$ cat config.mk
export PLATFORM = asap7
export DESIGN_NAME = cordic_fix2float
export DESIGN_NICKNAME = d
export VERILOG_FILES = /design/src/rtl/cordic_pkg.sv /design/src/rtl/cordic_lzc.sv /design/src/rtl/cordic_fix2float.sv
export SDC_FILE = /design/constraint.sdc
export NUM_CORES = 1
export LEC_CHECK = 0
export BUFFER_PORTS_ARGS = -buffer_cell BUFx2_ASAP7_75t_R
export CAP_MARGIN = 5
export CORE_MARGIN = 1.5
export CORE_UTILIZATION = 45
export CORNER = TC
export CTS_CLUSTER_SIZE = 12
export DETAILED_ROUTE_END_ITERATION = 8
export PLACE_DENSITY = 0.7
export REMOVE_ABC_BUFFERS = 1
export SLEW_MARGIN = 30
export SYNTH_ARGS = -nofsm -noshare
export SYNTH_HDL_FRONTEND = slang
export SYNTH_SLANG_ARGS = --single-unit
$ cat constraint.sdc
# times in ps, capacitances in fF
create_clock -name clk -period 380 [get_ports clk]
set_clock_uncertainty 20 [all_clocks]
set_input_delay 57 -clock clk [delete_from_list [all_inputs] [get_ports clk]]
set_output_delay 57 -clock clk [all_outputs]
set_load 10 [all_outputs]
$ cat src/rtl/cordic_pkg.sv
// Shared CORDIC definitions: fixed-point format defaults, IEEE-754 single fields and
// the fix2float FSM state encoding.
package cordic_pkg;

    localparam int unsigned CORDIC_FRACS = 22;
    localparam int unsigned CORDIC_INTS  = 1;

    localparam int unsigned FP_BIAS  = 127;
    localparam int unsigned FP_EXP_W = 8;
    localparam int unsigned FP_MAN_W = 23;

    typedef enum logic [1:0] {
        IDLE = 2'd0,
        NORM = 2'd1,
        OUT  = 2'd2
    } fix2float_state_t;

    typedef struct packed {
        logic                sign;
        logic [FP_EXP_W-1:0] expo;
        logic [FP_MAN_W-1:0] mant;
    } fp32_t;

endpackage

$ cat src/rtl/cordic_lzc.sv
// Leading-zero counter: number of zeros above the highest set bit (WIDTH when all zero).
module cordic_lzc #(
    parameter int unsigned WIDTH = 24
) (
    input  logic [WIDTH-1:0] value,
    output logic [4:0]       count_c
);

    // Later iterations overwrite earlier ones, so the highest set bit wins.
    always_comb begin
        count_c = 5'(WIDTH);
        for (int i = 0; i < int'(WIDTH); i++) begin
            if (value[i]) begin
                count_c = 5'(int'(WIDTH) - 1 - i);
            end
        end
    end

endmodule

$ cat src/rtl/cordic_fix2float.sv
// Converts the CORDIC core's signed fixed-point result to an IEEE-754 single.
// Define CORDIC_FIX2FLOAT_FAST_NORM_EN for single-cycle normalisation via cordic_lzc.
module cordic_fix2float
    import cordic_pkg::*;
#(
    parameter int unsigned FRACS = CORDIC_FRACS,
    parameter int unsigned INTS  = CORDIC_INTS,
    parameter int unsigned WIDTH = INTS + FRACS + 1
) (
    input  logic             clk,
    input  logic             reset,
    input  logic             clk_en,
    input  logic             start,
    input  logic [WIDTH-1:0] fixedPoint_in,
    output logic             busy,
    output logic             done,
    output logic [31:0]      result
);

    localparam logic [FP_EXP_W-1:0] EXP_INIT = FP_EXP_W'(FP_BIAS + INTS);
    localparam int unsigned         MAN_PAD  = FP_MAN_W - (WIDTH - 1);

    fix2float_state_t    state, state_nxt;
    logic [WIDTH-1:0]    mag, mag_nxt;
    logic [FP_EXP_W-1:0] expo, expo_nxt;
    logic                sign, sign_nxt;
    fp32_t               result_q, result_nxt;
    logic                busy_nxt, done_nxt;

    // Drop the implicit leading one and left-align the remaining bits in the mantissa.
    function automatic fp32_t pack_fp(input logic s, input logic [FP_EXP_W-1:0] e,
                                      input logic [WIDTH-1:0] m);
        fp32_t f;
        f.sign = s;
        f.expo = e;
        f.mant = FP_MAN_W'(m[WIDTH-2:0]) << MAN_PAD;
        return f;
    endfunction

`ifdef CORDIC_FIX2FLOAT_FAST_NORM_EN
    logic [4:0] lz;

    cordic_lzc #(.WIDTH(WIDTH)) u_lzc (
        .value   (mag),
        .count_c (lz)
    );
`endif

    always_ff @(posedge clk or negedge reset) begin
        if (!reset) begin
            state    <= IDLE;
            mag      <= '0;
            expo     <= '0;
            sign     <= 1'b0;
            result_q <= '0;
            busy     <= 1'b0;
            done     <= 1'b0;
        end else if (clk_en) begin
            state    <= state_nxt;
            mag      <= mag_nxt;
            expo     <= expo_nxt;
            sign     <= sign_nxt;
            result_q <= result_nxt;
            busy     <= busy_nxt;
            done     <= done_nxt;
        end
    end

    always_comb begin
        state_nxt  = state;
        mag_nxt    = mag;
        expo_nxt   = expo;
        sign_nxt   = sign;
        result_nxt = result_q;

        case (state)
            IDLE: begin
                if (start) begin
                    sign_nxt  = fixedPoint_in[WIDTH-1];
                    // Negating the most negative value wraps to 2^(WIDTH-1), the correct magnitude.
                    mag_nxt   = fixedPoint_in[WIDTH-1] ? WIDTH'(-fixedPoint_in) : fixedPoint_in;
                    expo_nxt  = EXP_INIT;
                    state_nxt = NORM;
                end
            end
            NORM: begin
`ifdef CORDIC_FIX2FLOAT_FAST_NORM_EN
                if (mag == '0) begin
                    result_nxt = '0;
                end else begin
                    result_nxt = pack_fp(sign, expo - FP_EXP_W'(lz), mag << lz);
                end
                state_nxt = OUT;
`else
                if (mag == '0) begin
                    result_nxt = '0;
                    state_nxt  = OUT;
                end else if (mag[WIDTH-1]) begin
                    result_nxt = pack_fp(sign, expo, mag);
                    state_nxt  = OUT;
                end else begin
                    mag_nxt  = mag << 1;
                    expo_nxt = expo - FP_EXP_W'(1);
                end
`endif
            end
            OUT: begin
                state_nxt = IDLE;
            end
            default: begin
                state_nxt = IDLE;
            end
        endcase

        busy_nxt = (state_nxt != IDLE);
        done_nxt = (state_nxt == OUT);
    end

    assign result = result_q;

endmodule
==> run summary, run 1 <==
The run gives 0 as the number of remaining DRC errors. The startpoint identified for the worst register-to-register timing path is state[0]. The first global-routing pass estimated 1850 um of wire. The via count is 4,091, and the delay of the slowest cell on the worst path is 73 ps.

At the later pin of the worst-skew pair, clock insertion delay measures 62 ps. The top fanout value on the critical path was 17; the floorplan core area was 124 um^2. The run gives 399 as the number of instances in the synthesized netlist. Setup repair after global routing left no endpoint under its margin. Clock-pin slew was measured on the worst setup and hold paths at 21 ps. The run gives 62 as the number of primary I/O pins. At the pin with the least slew margin, the transition time is 149 ps.

The post-placement setup slack is 29.1 ps, and the count of cells resized by post-cts repair is 0. The register-to-register setup slack was 35 ps; the count of nets left with antenna violations after detail routing was 0. The die covers 204 um^2.

Setup total negative slack on the finished layout was measured at 0 ps. Dividing the detail-routed wire length by the instance count gives 1.84 um. The worst-case setup margin in the final layout came out at 34.7 ps. Summed over all cells, the static leakage comes to 45.4 nW. Across the run, the number of max-cap violations was 0. The number of hold violations in the final report was 0; the cell count of the worst reg-to-reg path was 7. TritonCTS built the clock tree. The HPWL after detailed placement is 886 um. For the normalized max-slew margin, the log shows 0.533. The flow ran to the end, and the final reports show no timing, DRC or antenna violations.

Entering global routing, the biggest net connects 38 pins. The maximum clock rate was 2.90 GHz; the async set-reset flop share out of synthesis was 1.00. The H-tree depth reported by CTS is 3, and the number of register bits inferred by synthesis is 68.

The critical path is of the flop to flop type. Critical hold path startpoint: fixedPoint_in[0]. The final critical-path share of the clock period came out at 0.909. The endpoint of the worst register-to-register path is mag[8]. For the number of clock buffers inserted by TritonCTS, the log shows 9.

Traced cell by cell, the critical path runs through INVx1 -> AND4x1 -> OA31x2 -> OR2x2 -> BUFx3 -> AO32x1 -> AO21x1. The area growth from synthesis to layout is 20.9%. The sequential element share of the synthesized area is 0.451, and the starting utilization of the core area is 0.460. The final antenna diode count was 0.

The tightest hold path in the finished design has a slack of 3.31 ps. Summed over all layers, the global routing overflow is 0. The detailed router finished its first iteration with 136 violations. The post-synthesis instance area is 57.2 um^2.

The data required time of the critical path was 404 ps. The number of nets in the layout is 562. Slowest stage cell on the critical path: DFFASRHQNx1_ASAP7_75t_R. The logs give 4 for the number of detailed-route iterations in the first pass and 0 for the number of max-slew violations in the final report. Dividing the synthesized area by the synthesized cell count gives 0.143 um^2. The floorplan step set the die width to 14.3 um. STA classifies the critical path startpoint as a flop. The number of buffers and inverters on the critical path is 2. For this design, the sink count on the clock tree is 68.

The worst hold path passes through 2 cells. The count of buffers from port buffering is 61, and the maximum VDD drop is 9610 uV. The run gives 0.0681 as the combined global-route utilization of all metal layers.

Counting the fill cells in the layout gives 674. The total detailed-routing wirelength was 1140 um; the share of layout cells above drive strength 1 was 0.351. The data arrival time of the critical path was 370 ps; the maximum root-to-sink buffer count was 2. Worst min-delay path category: primary input to flop. By area the synthesized netlist is led by DFFASRHQNx1_ASAP7_75t_R 45%, OA21x2_ASAP7_75t_R 8.7%, NAND2x1_ASAP7_75t_R 5.4%.

Count of non-filler cells in the finished layout: 621. The depth of the critical timing path with buffers and inverters included was 7. Counting instances in the post-synthesis netlist gives the leading cell types as 68 x DFFASRHQNx1_ASAP7_75t_R, 60 x INVx1_ASAP7_75t_R, 49 x OA21x2_ASAP7_75t_R.

The number of endpoints failing setup at the final stage was 0; the floorplan row count was 41. The most common cell in the synthesized netlist is DFFASRHQNx1_ASAP7_75t_R. The number of global-route vias before repair is 3,767, and the via-per-instance ratio is 6.59.

The clock period minus worst slack works out to 345 ps. Root buffer cell: BUFx4_ASAP7_75t_R. STA classifies the critical path endpoint as a flop. After synthesis, the netlist uses 31 different library cells. The tools report the number of placed instances, taps included as 603.

Endpoint of the worst hold-timing path: mag[0]. Power spread over the standard cell area amounts to 19,200 mW/mm^2. Among all flip-flop cells after synthesis, the most frequent one is DFFASRHQNx1_ASAP7_75t_R. Among cell families on the critical path, the largest total delay comes from simple AND/OR/NAND/NOR gates.

The run gives 1 as the number of warnings issued by yosys. The top cell type's share of synthesized area works out to 0.451. The chip height was 14.3 um; the final weighted congestion of routability-driven global placement was 0.541. Cell taking the most area after synthesis: DFFASRHQNx1_ASAP7_75t_R.
-- cell type report --
type	count	area [um^2]	share of cell area
Multi-Input combinational cell	248	27.1	0.392
Inverter	60	2.62	0.0380
Tie cell	68	2.97	0.0430
Clock buffer	15	2.06	0.0297
Sequential cell	68	25.8	0.373
Timing Repair Buffer	79	6.17	0.0892
Clock inverter	1	0.0875	0.00127
Tap cell	82	2.39	0.0346
-- flip-flops by register name (all words and copies together) (netlist names) --
signal and count:
expo 8, busy 1, result 32, mag 24
sign 1, done 1, state 1
-- worst register-to-register path, stage by stage (launching register included) --
cell and delay, ps:
DFFASRHQNx1_ASAP7_75t_R 73, INVx1_ASAP7_75t_R 34, AND4x1_ASAP7_75t_R 36, OA31x2_ASAP7_75t_R 39
OR2x2_ASAP7_75t_R 50, BUFx3_ASAP7_75t_R 35, AO32x1_ASAP7_75t_R 25, AO21x1_ASAP7_75t_R 17
-- cell families after synthesis --
group / count (synthesis) / share of synthesized area
AO/OA/AOI/OAI: 121 / 0.244
XOR/XNOR: 20 / 0.0561
buffers and inverters: 82 / 0.0752
flip-flops: 68 / 0.451
other: 1 / 0.000765
AND/OR/NAND/NOR: 107 / 0.173
-- how the worst max path moves through the flow --
stage / from / end
global placement: fixedPoint_in[0] / mag[18]
floorplan: state[0] / mag[4]
CTS: state[0] / mag[8]
finish: state[0] / mag[8]
detailed placement: fixedPoint_in[0] / mag[19]
global route: state[0] / mag[8]
-- cells in the final DEF (no fill, tap or decap), types with 10 or more instances in the layout --
master                   synthesis  final
OAI21x1_ASAP7_75t_R             15     15
BUFx2_ASAP7_75t_R               21     63
AO221x1_ASAP7_75t_R             13     13
XNOR2x2_ASAP7_75t_R             10     10
AO21x1_ASAP7_75t_R              16     16
OR4x1_ASAP7_75t_R               10     10
XOR2x2_ASAP7_75t_R              10     10
AND2x2_ASAP7_75t_R              10     10
TIEHIx1_ASAP7_75t_R              1     68
BUFx3_ASAP7_75t_R                0     13
OA21x2_ASAP7_75t_R              49     49
DFFASRHQNx1_ASAP7_75t_R         68     68
OR3x1_ASAP7_75t_R               19     19
INVx1_ASAP7_75t_R               60     60
NAND2x1_ASAP7_75t_R             35     35
-- stage by stage --
stage	area, um^2	util	power (mW)
6_report	69.2	0.556	1.33
5_1_grt	69.2	0.556	1.37
4_1_cts	69.2	0.556	1.33
3_5_place_dp	66.9	0.538	1.16
3_3_place_gp	66.9	0.538	1.15
2_1_floorplan	58.5	-	1.00
-- power by group --
part / internal [mW] / switching, mW / total [mW]
Clock: 0.103 / 0.0730 / 0.176
Sequential: 0.361 / 0.0820 / 0.443
Combinational: 0.271 / 0.436 / 0.708
Total: 0.735 / 0.591 / 1.33
-- per-layer routing --
layer,global-route usage,routed length (um)
M7,0,0
M6,0,0
M2,0.161,444
M4,0.0188,100
M5,0.0281,55
M3,0.127,540
-- repair_timing --
item / in CTS / in global routing
hold buffers: 2 / 0
setup endpoints to repair: 0 / 0
setup buffers: 0 / 0
endpoints found under the hold margin: 17 / 0
(Power assumes the default switching activity.)
==> run 2, diff against run 1 <==
==> constraint.sdc (replaced) <==
# times in ps, capacitances in fF
create_clock -name clk -period 390 [get_ports clk]
set_clock_uncertainty 20 [all_clocks]
set_input_delay 58.5 -clock clk [delete_from_list [all_inputs] [get_ports clk]]
set_output_delay 58.5 -clock clk [all_outputs]
set_load 10 [all_outputs]
==> run summary, run 2 (synthesis gave the netlist of run 1 again) <==
The flow ran to the end, and the final reports show no timing, DRC or antenna violations. The power per standard cell area is 18,400 mW/mm^2 (-4.1%). Share of layout cells above drive strength 1: 0.346 (-0.00485). The total detailed-routing wirelength came out at 1150 um (+0.70%). The worst setup path is of the flop to flop kind. The floorplan core area is 124 um^2 (unchanged), and the count of buffers from port buffering is 61 (unchanged). The maximum root-to-sink buffer count is 2 (unchanged), and the total buffers and inverters traversed by the critical path is 1 (-1). The run gives 62 (unchanged) as the number of primary I/O pins.

The transition at the pin with the smallest max-transition slack is 136 ps (-13.4 ps), and the number of clock buffers inserted by TritonCTS is 9 (unchanged). The run gives 0.541 (-0.11%) as the final weighted congestion of routability-driven global placement. The tightest min-delay check is of the primary input to flop type. The tools report the count of cells resized by post-cts repair as 0 (unchanged). Setup repair after global routing left no endpoint under its margin.

The category of cells accounting for the largest share of critical-path delay is simple AND/OR/NAND/NOR gates. For the count of nets left with antenna violations after detail routing, the log shows 0 (unchanged). The final critical-path share of the clock period was 0.892 (-0.0169); the cell area after placement was 66.7 um^2 (-0.17%). X dimension of the die: 14.3 um (unchanged). The clock latency on the worst-skew pair was 63 ps (about the same). Number of max-slew violations in the final report: 0 (unchanged). TritonCTS built the clock tree. The number of endpoints failing setup at the final stage is 0 (unchanged), and the top fanout value on the critical path is 18 (+1). In the layout the commonest cells are 68 x DFFASRHQNx1_ASAP7_75t_R, 68 x TIEHIx1_ASAP7_75t_R, 64 x BUFx2_ASAP7_75t_R. The cell that appears most often on the critical path is NAND2x1_ASAP7_75t_R. The chip height is 14.3 um (unchanged), and the residual overflow from global routing is 0 (unchanged). The slowest stage cell on the critical path is DFFASRHQNx1_ASAP7_75t_R. The tools report the half-perimeter wire length after placement as 878 um (-0.88%).

The number of global-route vias before repair is 3,728 (-1.0%), and the floorplan row count is 41 (unchanged). The tools report the global-route wire length before repair as 1850 um (-0.32%). Filler cell count in the final layout: 673 (-0.15%).

The data required time of the critical path is 415 ps (+10 ps). Leakage power figure: 44.4 nW (-2.0%). STA classifies the critical path endpoint as a flop. DRC violation total after the first TritonRoute iteration: 104 (-24%). The tools report the routed length on M2 as 458 um (+3.2%). The total negative setup slack was 0 ps (unchanged); the number of clock sinks was 68 (unchanged).

The maximum VDD drop was 7970 uV (-17%). The M4 routed wirelength was 96 um (-4.0%). The maximum clock rate came out at 2.88 GHz (-0.71%). The floorplan die area was 204 um^2 (unchanged). The mean routed wirelength per cell is 1.86 um (+1.4%). The tools report the number of hold violations in the final report as 0 (unchanged). Root buffer cell: BUFx4_ASAP7_75t_R. Traced cell by cell, the critical path runs through AND4x1 -> NAND2x1 -> OA31x2 -> OR2x2 -> BUFx3 -> NAND2x1 -> AO21x1.

The starting utilization of the core area came out at 0.460 (unchanged). The via-per-instance ratio works out to 6.72 (+2.1%). Via count: 4,149 (+1.4%). For the number of nets in the layout, the log shows 560 (-0.36%). The run gives 3 (unchanged) as the H-tree depth reported by CTS. The pin count of the biggest net entering global routing was 40 (+5.3%); the number of remaining DRC errors was 0 (unchanged). The final cell area excluding filler cells is 68.5 um^2 (-0.93%). For the data arrival time of the critical path, the log shows 372 ps (+3 ps). The delay of the slowest cell on the worst path was 75 ps (+2 ps); the count of maximum capacitance violations was 0 (unchanged). Flip-flop count of the largest register, all copies and words added: 32 (unchanged).

The clock slew at the register clock pins of the worst setup and hold paths was 22 ps (about the same). The logs give 531 um (-1.7%) for the routed wire length on M3 and 4 (unchanged) for the number of detailed-route iterations in the first pass. The run gives 0 (unchanged) as the final antenna diode count. The combined global-route utilization of all metal layers came out at 0.0691 (+0.00105).

From synthesis to final layout, the design area changed by 19.8%. The clock period minus worst slack is 348 ps (+2.48 ps), and the normalized max-slew margin is 0.575 (+0.0419). The kind of start point of the critical path is a flop.
[run 2: final timing paths]
check | start | endpoint | slack (ps) | depth (start not counted)
worst max-delay path | mag[10] | expo[2] | 42 | 7
worst min-delay path | fixedPoint_in[0] | mag[0] | 3 | 2
worst max register to register | mag[10] | expo[2] | 42 | 7
worst min register to register | result[27] | result[27] | 35 | 1
max in group asynchronous | reset | result[19] | 247 | 3
min in group asynchronous | reset | result[7] | 10 | 2
[run 2: timing repair]
item	4_1_cts	5_1_grt
setup endpoints to repair	0	0
hold endpoints to repair	32	0
hold buffers	2	0
setup buffers	0	0
[run 2: report_power, final]
| part | switching, mW | leakage, nW | total [mW] | internal (mW) |
|---|---|---|---|---|
| Sequential | 0.0806 | 12.0 | 0.432 | 0.352 |
| Combinational | 0.423 | 30.4 | 0.686 | 0.263 |
| Clock | 0.0691 | 2.00 | 0.142 | 0.0726 |
| Total | 0.573 | 44.4 | 1.26 | 0.687 |
[run 2: per-layer routing]
metal,vias to the layer above,track usage,share of wire
M1,1558,-,-
M2,2290,0.162,0.40
M3,253,0.127,0.46
M4,48,0.0190,0.084
M5,0,0.0323,0.053
M6,0,0,0
M7,-,0,0
[run 2: final cells by class]
class	instances	area, um^2	area share
clock buffers	13	1.55	0.0226
clock inverters	1	0.0729	0.00106
inverters	60	2.62	0.0383
multi-input cells	248	27.1	0.395
flip-flops and latches	68	25.8	0.376
well taps	82	2.39	0.0349
tie cells	68	2.97	0.0434
repair buffers	77	6.05	0.0883
[run 2: through the flow]
step	std cells	setup WS (ps)	hold WS [ps]	power, mW	utilization
floorplan	444	2.22	17.3	0.977	-
global placement	601	40.4	36.4	1.12	0.537
detailed placement	601	36.0	36.7	1.13	0.537
CTS	617	46.7	1.66	1.27	0.551
global route	617	34.9	1.13	1.31	0.551
finish	617	42.3	3.40	1.26	0.551
==> run 3, diff against run 2 <==
--- a/config.mk
+++ b/config.mk
@@ -12,7 +12,8 @@
 export CORNER = TC
 export CTS_CLUSTER_SIZE = 12
 export DETAILED_ROUTE_END_ITERATION = 8
-export PLACE_DENSITY = 0.7
+export GPL_TIMING_DRIVEN = 0
+export PLACE_DENSITY = 0.67
 export REMOVE_ABC_BUFFERS = 1
 export SLEW_MARGIN = 30
 export SYNTH_ARGS = -nofsm -noshare
==> run summary, run 3 (synthesis gave the netlist of run 1 again) <==
The flow ran to the end, and the final reports show no timing, DRC or antenna violations. The starting utilization of the core area is 0.460 (unchanged). The floorplan row count is 41 (unchanged). Setup repair after global routing left no endpoint under its margin. The transition at the pin with the smallest max-transition slack is 108 ps (-27.5 ps). The worst setup path is launched from a flop. The number of detailed-route iterations in the first pass is 5 (+1).

The number of endpoints failing setup at the final stage is 0 (unchanged), and the number of global-route vias before repair is 3,664 (-1.7%). The top fanout value on the critical path is 31 (+13), and the final antenna diode count is 0 (unchanged). The mean routed wirelength per cell is 1.80 um (-3.3%).

The leakage power figure is 46.3 nW (+4.2%), and the global-route M4 utilization is 0.0179 (-0.00114). TritonCTS built the clock tree. The run gives 204 um^2 (unchanged) as the floorplan die area. The clock slew at the register clock pins of the worst setup and hold paths was 22 ps (about the same); the floorplan core area was 124 um^2 (unchanged).

The logs give 0.661 (+0.0861) for the normalized max-slew margin and 0.546 (+1.0%) for the final weighted congestion of routability-driven global placement. The maximum VDD drop was 8460 uV (+6.2%). The routing layer with the top usage in global route was M2. The post-route core utilization is 0.559 (+0.00833), and the number of primary I/O pins is 62 (unchanged). Slowest stage cell on the critical path: DFFASRHQNx1_ASAP7_75t_R. The global-route wire length before repair is 1770 um (-4.0%). The via-per-instance ratio works out to 6.59 (-2.0%). Type of the setup path with the least slack: flop to flop. The clock latency on the worst-skew pair was 63 ps (about the same).

The count of non-filler cells in the finished layout was 620 (+0.49%); the half-perimeter wire length after placement was 810 um (-7.8%). The tools report the residual overflow from global routing as 0 (unchanged). The critical path goes through INVx1 -> AND2x2 -> NOR2x2 -> OR2x4 -> OA211x2 -> AOI22x1. The number of remaining DRC errors was 0 (unchanged). The data arrival time of the critical path is 398 ps (+26 ps), and the DRC violation total after the first TritonRoute iteration is 84 (-19%). The number of clock buffers inserted by TritonCTS was 9 (unchanged); the flip-flop count of the largest register, all copies and words added was 32 (unchanged).

The tools report the H-tree depth reported by CTS as 3 (unchanged). From synthesis to final layout, the design area changed by 21.6%. Leaving out fill and tap cells, the most frequent cells in the layout are 68 x DFFASRHQNx1_ASAP7_75t_R, 68 x TIEHIx1_ASAP7_75t_R, 65 x BUFx2_ASAP7_75t_R.

The chip height came out at 14.3 um (unchanged). The tightest min-delay check is of the primary input to flop type. The x dimension of the die was 14.3 um (unchanged). The delay of the slowest cell on the worst path came out at 74 ps (-2 ps). The global-route track usage on M2 came out at 0.147 (-0.0153). The maximum root-to-sink buffer count came out at 2 (unchanged). STA classifies the critical path endpoint as a flop.

The pin count of the biggest net entering global routing was 69 (+73%); the number of max-slew violations in the final report was 0 (unchanged). The count of maximum capacitance violations came out at 0 (unchanged). The number of nets in the layout is 561 (+0.18%). The logs give 589 (-2.0%) for the number of placed instances, taps included and 68 (unchanged) for the number of clock sinks. The tree is rooted in a BUFx4_ASAP7_75t_R. For the maximum clock rate, the log shows 2.66 GHz (-7.6%).

The share of layout cells above drive strength 1 was 0.353 (+0.00737). The count of buffers from port buffering was 61 (unchanged); the count of nets left with antenna violations after detail routing was 0 (unchanged). The power per standard cell area is 18,300 mW/mm^2 (-0.71%). Number of hold violations in the final report: 0 (unchanged). The routing usage on M3 came out at 0.131 (+0.00349). Clock period minus worst slack: 377 ps (+28.8 ps). Total detailed-routing wirelength: 1120 um (-2.9%). The final critical-path share of the clock period is 0.965 (+0.0738), and the via count is 4,086 (-1.5%). The logs give 412 ps (-3 ps) for the data required time of the critical path and 0.0659 (-0.00323) for the combined global-route utilization of all metal layers.

The total power of the final layout was 1.27 mW (+0.79%).
[run 3: worst max-delay path, delay by kind of cell (launching register included)]
family | cells | cell delay, ps
simple gates | 3 | 142
flops | 1 | 74
compound gates | 2 | 72
buf+inv | 1 | 35
[run 3: final cells by class]
cell class	instances	area, um^2
sequential	68	25.8
inverter	60	2.62
clock inverter	2	0.160
tap	82	2.39
clock buffer	14	1.75
multi-input combinational	248	27.2
fill	696	54.8
tie	68	2.97
timing repair buffer	78	6.65
[run 3: worst paths after layout]
check                                       from         end  slack (ps)  depth (start not counted)
worst max-delay path                    state[0]     mag[22]          13                          6
worst min-delay path            fixedPoint_in[0]      mag[0]           4                          2
worst max register to register          state[0]     mag[22]          13                          6
worst min register to register        result[25]  result[25]          36                          1
max in group asynchronous                  reset  result[18]         283                          5
min in group asynchronous                  reset   result[5]          16                          4
[run 3: repair_timing]
action	in CTS	in global routing
hold buffers	1	3
endpoints found under the hold margin	3	20
gates resized for setup	3	0
setup buffers	1	8
pin swaps	2	1
setup endpoints to repair	39	2
[run 3: report_power, final]
group / internal [mW] / switching, mW / leakage (nW) / total, mW
Combinational: 0.261 / 0.418 / 31.8 / 0.679
Clock: 0.0844 / 0.0717 / 2.41 / 0.156
Sequential: 0.352 / 0.0832 / 12.0 / 0.435
[run 3: through the flow]
step | instance area [um^2] | setup TNS, ps | setup WS [ps] | hold WS [ps]
floorplan | 58.5 | 0 | 2.22 | 17.3
global placement | 65.3 | -1281 | -44.6 | 36.5
detailed placement | 65.8 | -718 | -46.4 | 36.8
CTS | 68.0 | 0 | 0.301 | 2.27
global route | 69.5 | 0 | 6.11 | 0.0820
finish | 69.5 | 0 | 13.5 | 3.73
[run 3: per-layer routing]
layer | vias to the layer above | wire length (um)
M7 | - | 0
M6 | 0 | 0
M5 | 0 | 51
M4 | 56 | 80
M3 | 219 | 551
M2 | 2249 | 431
M1 | 1562 | -
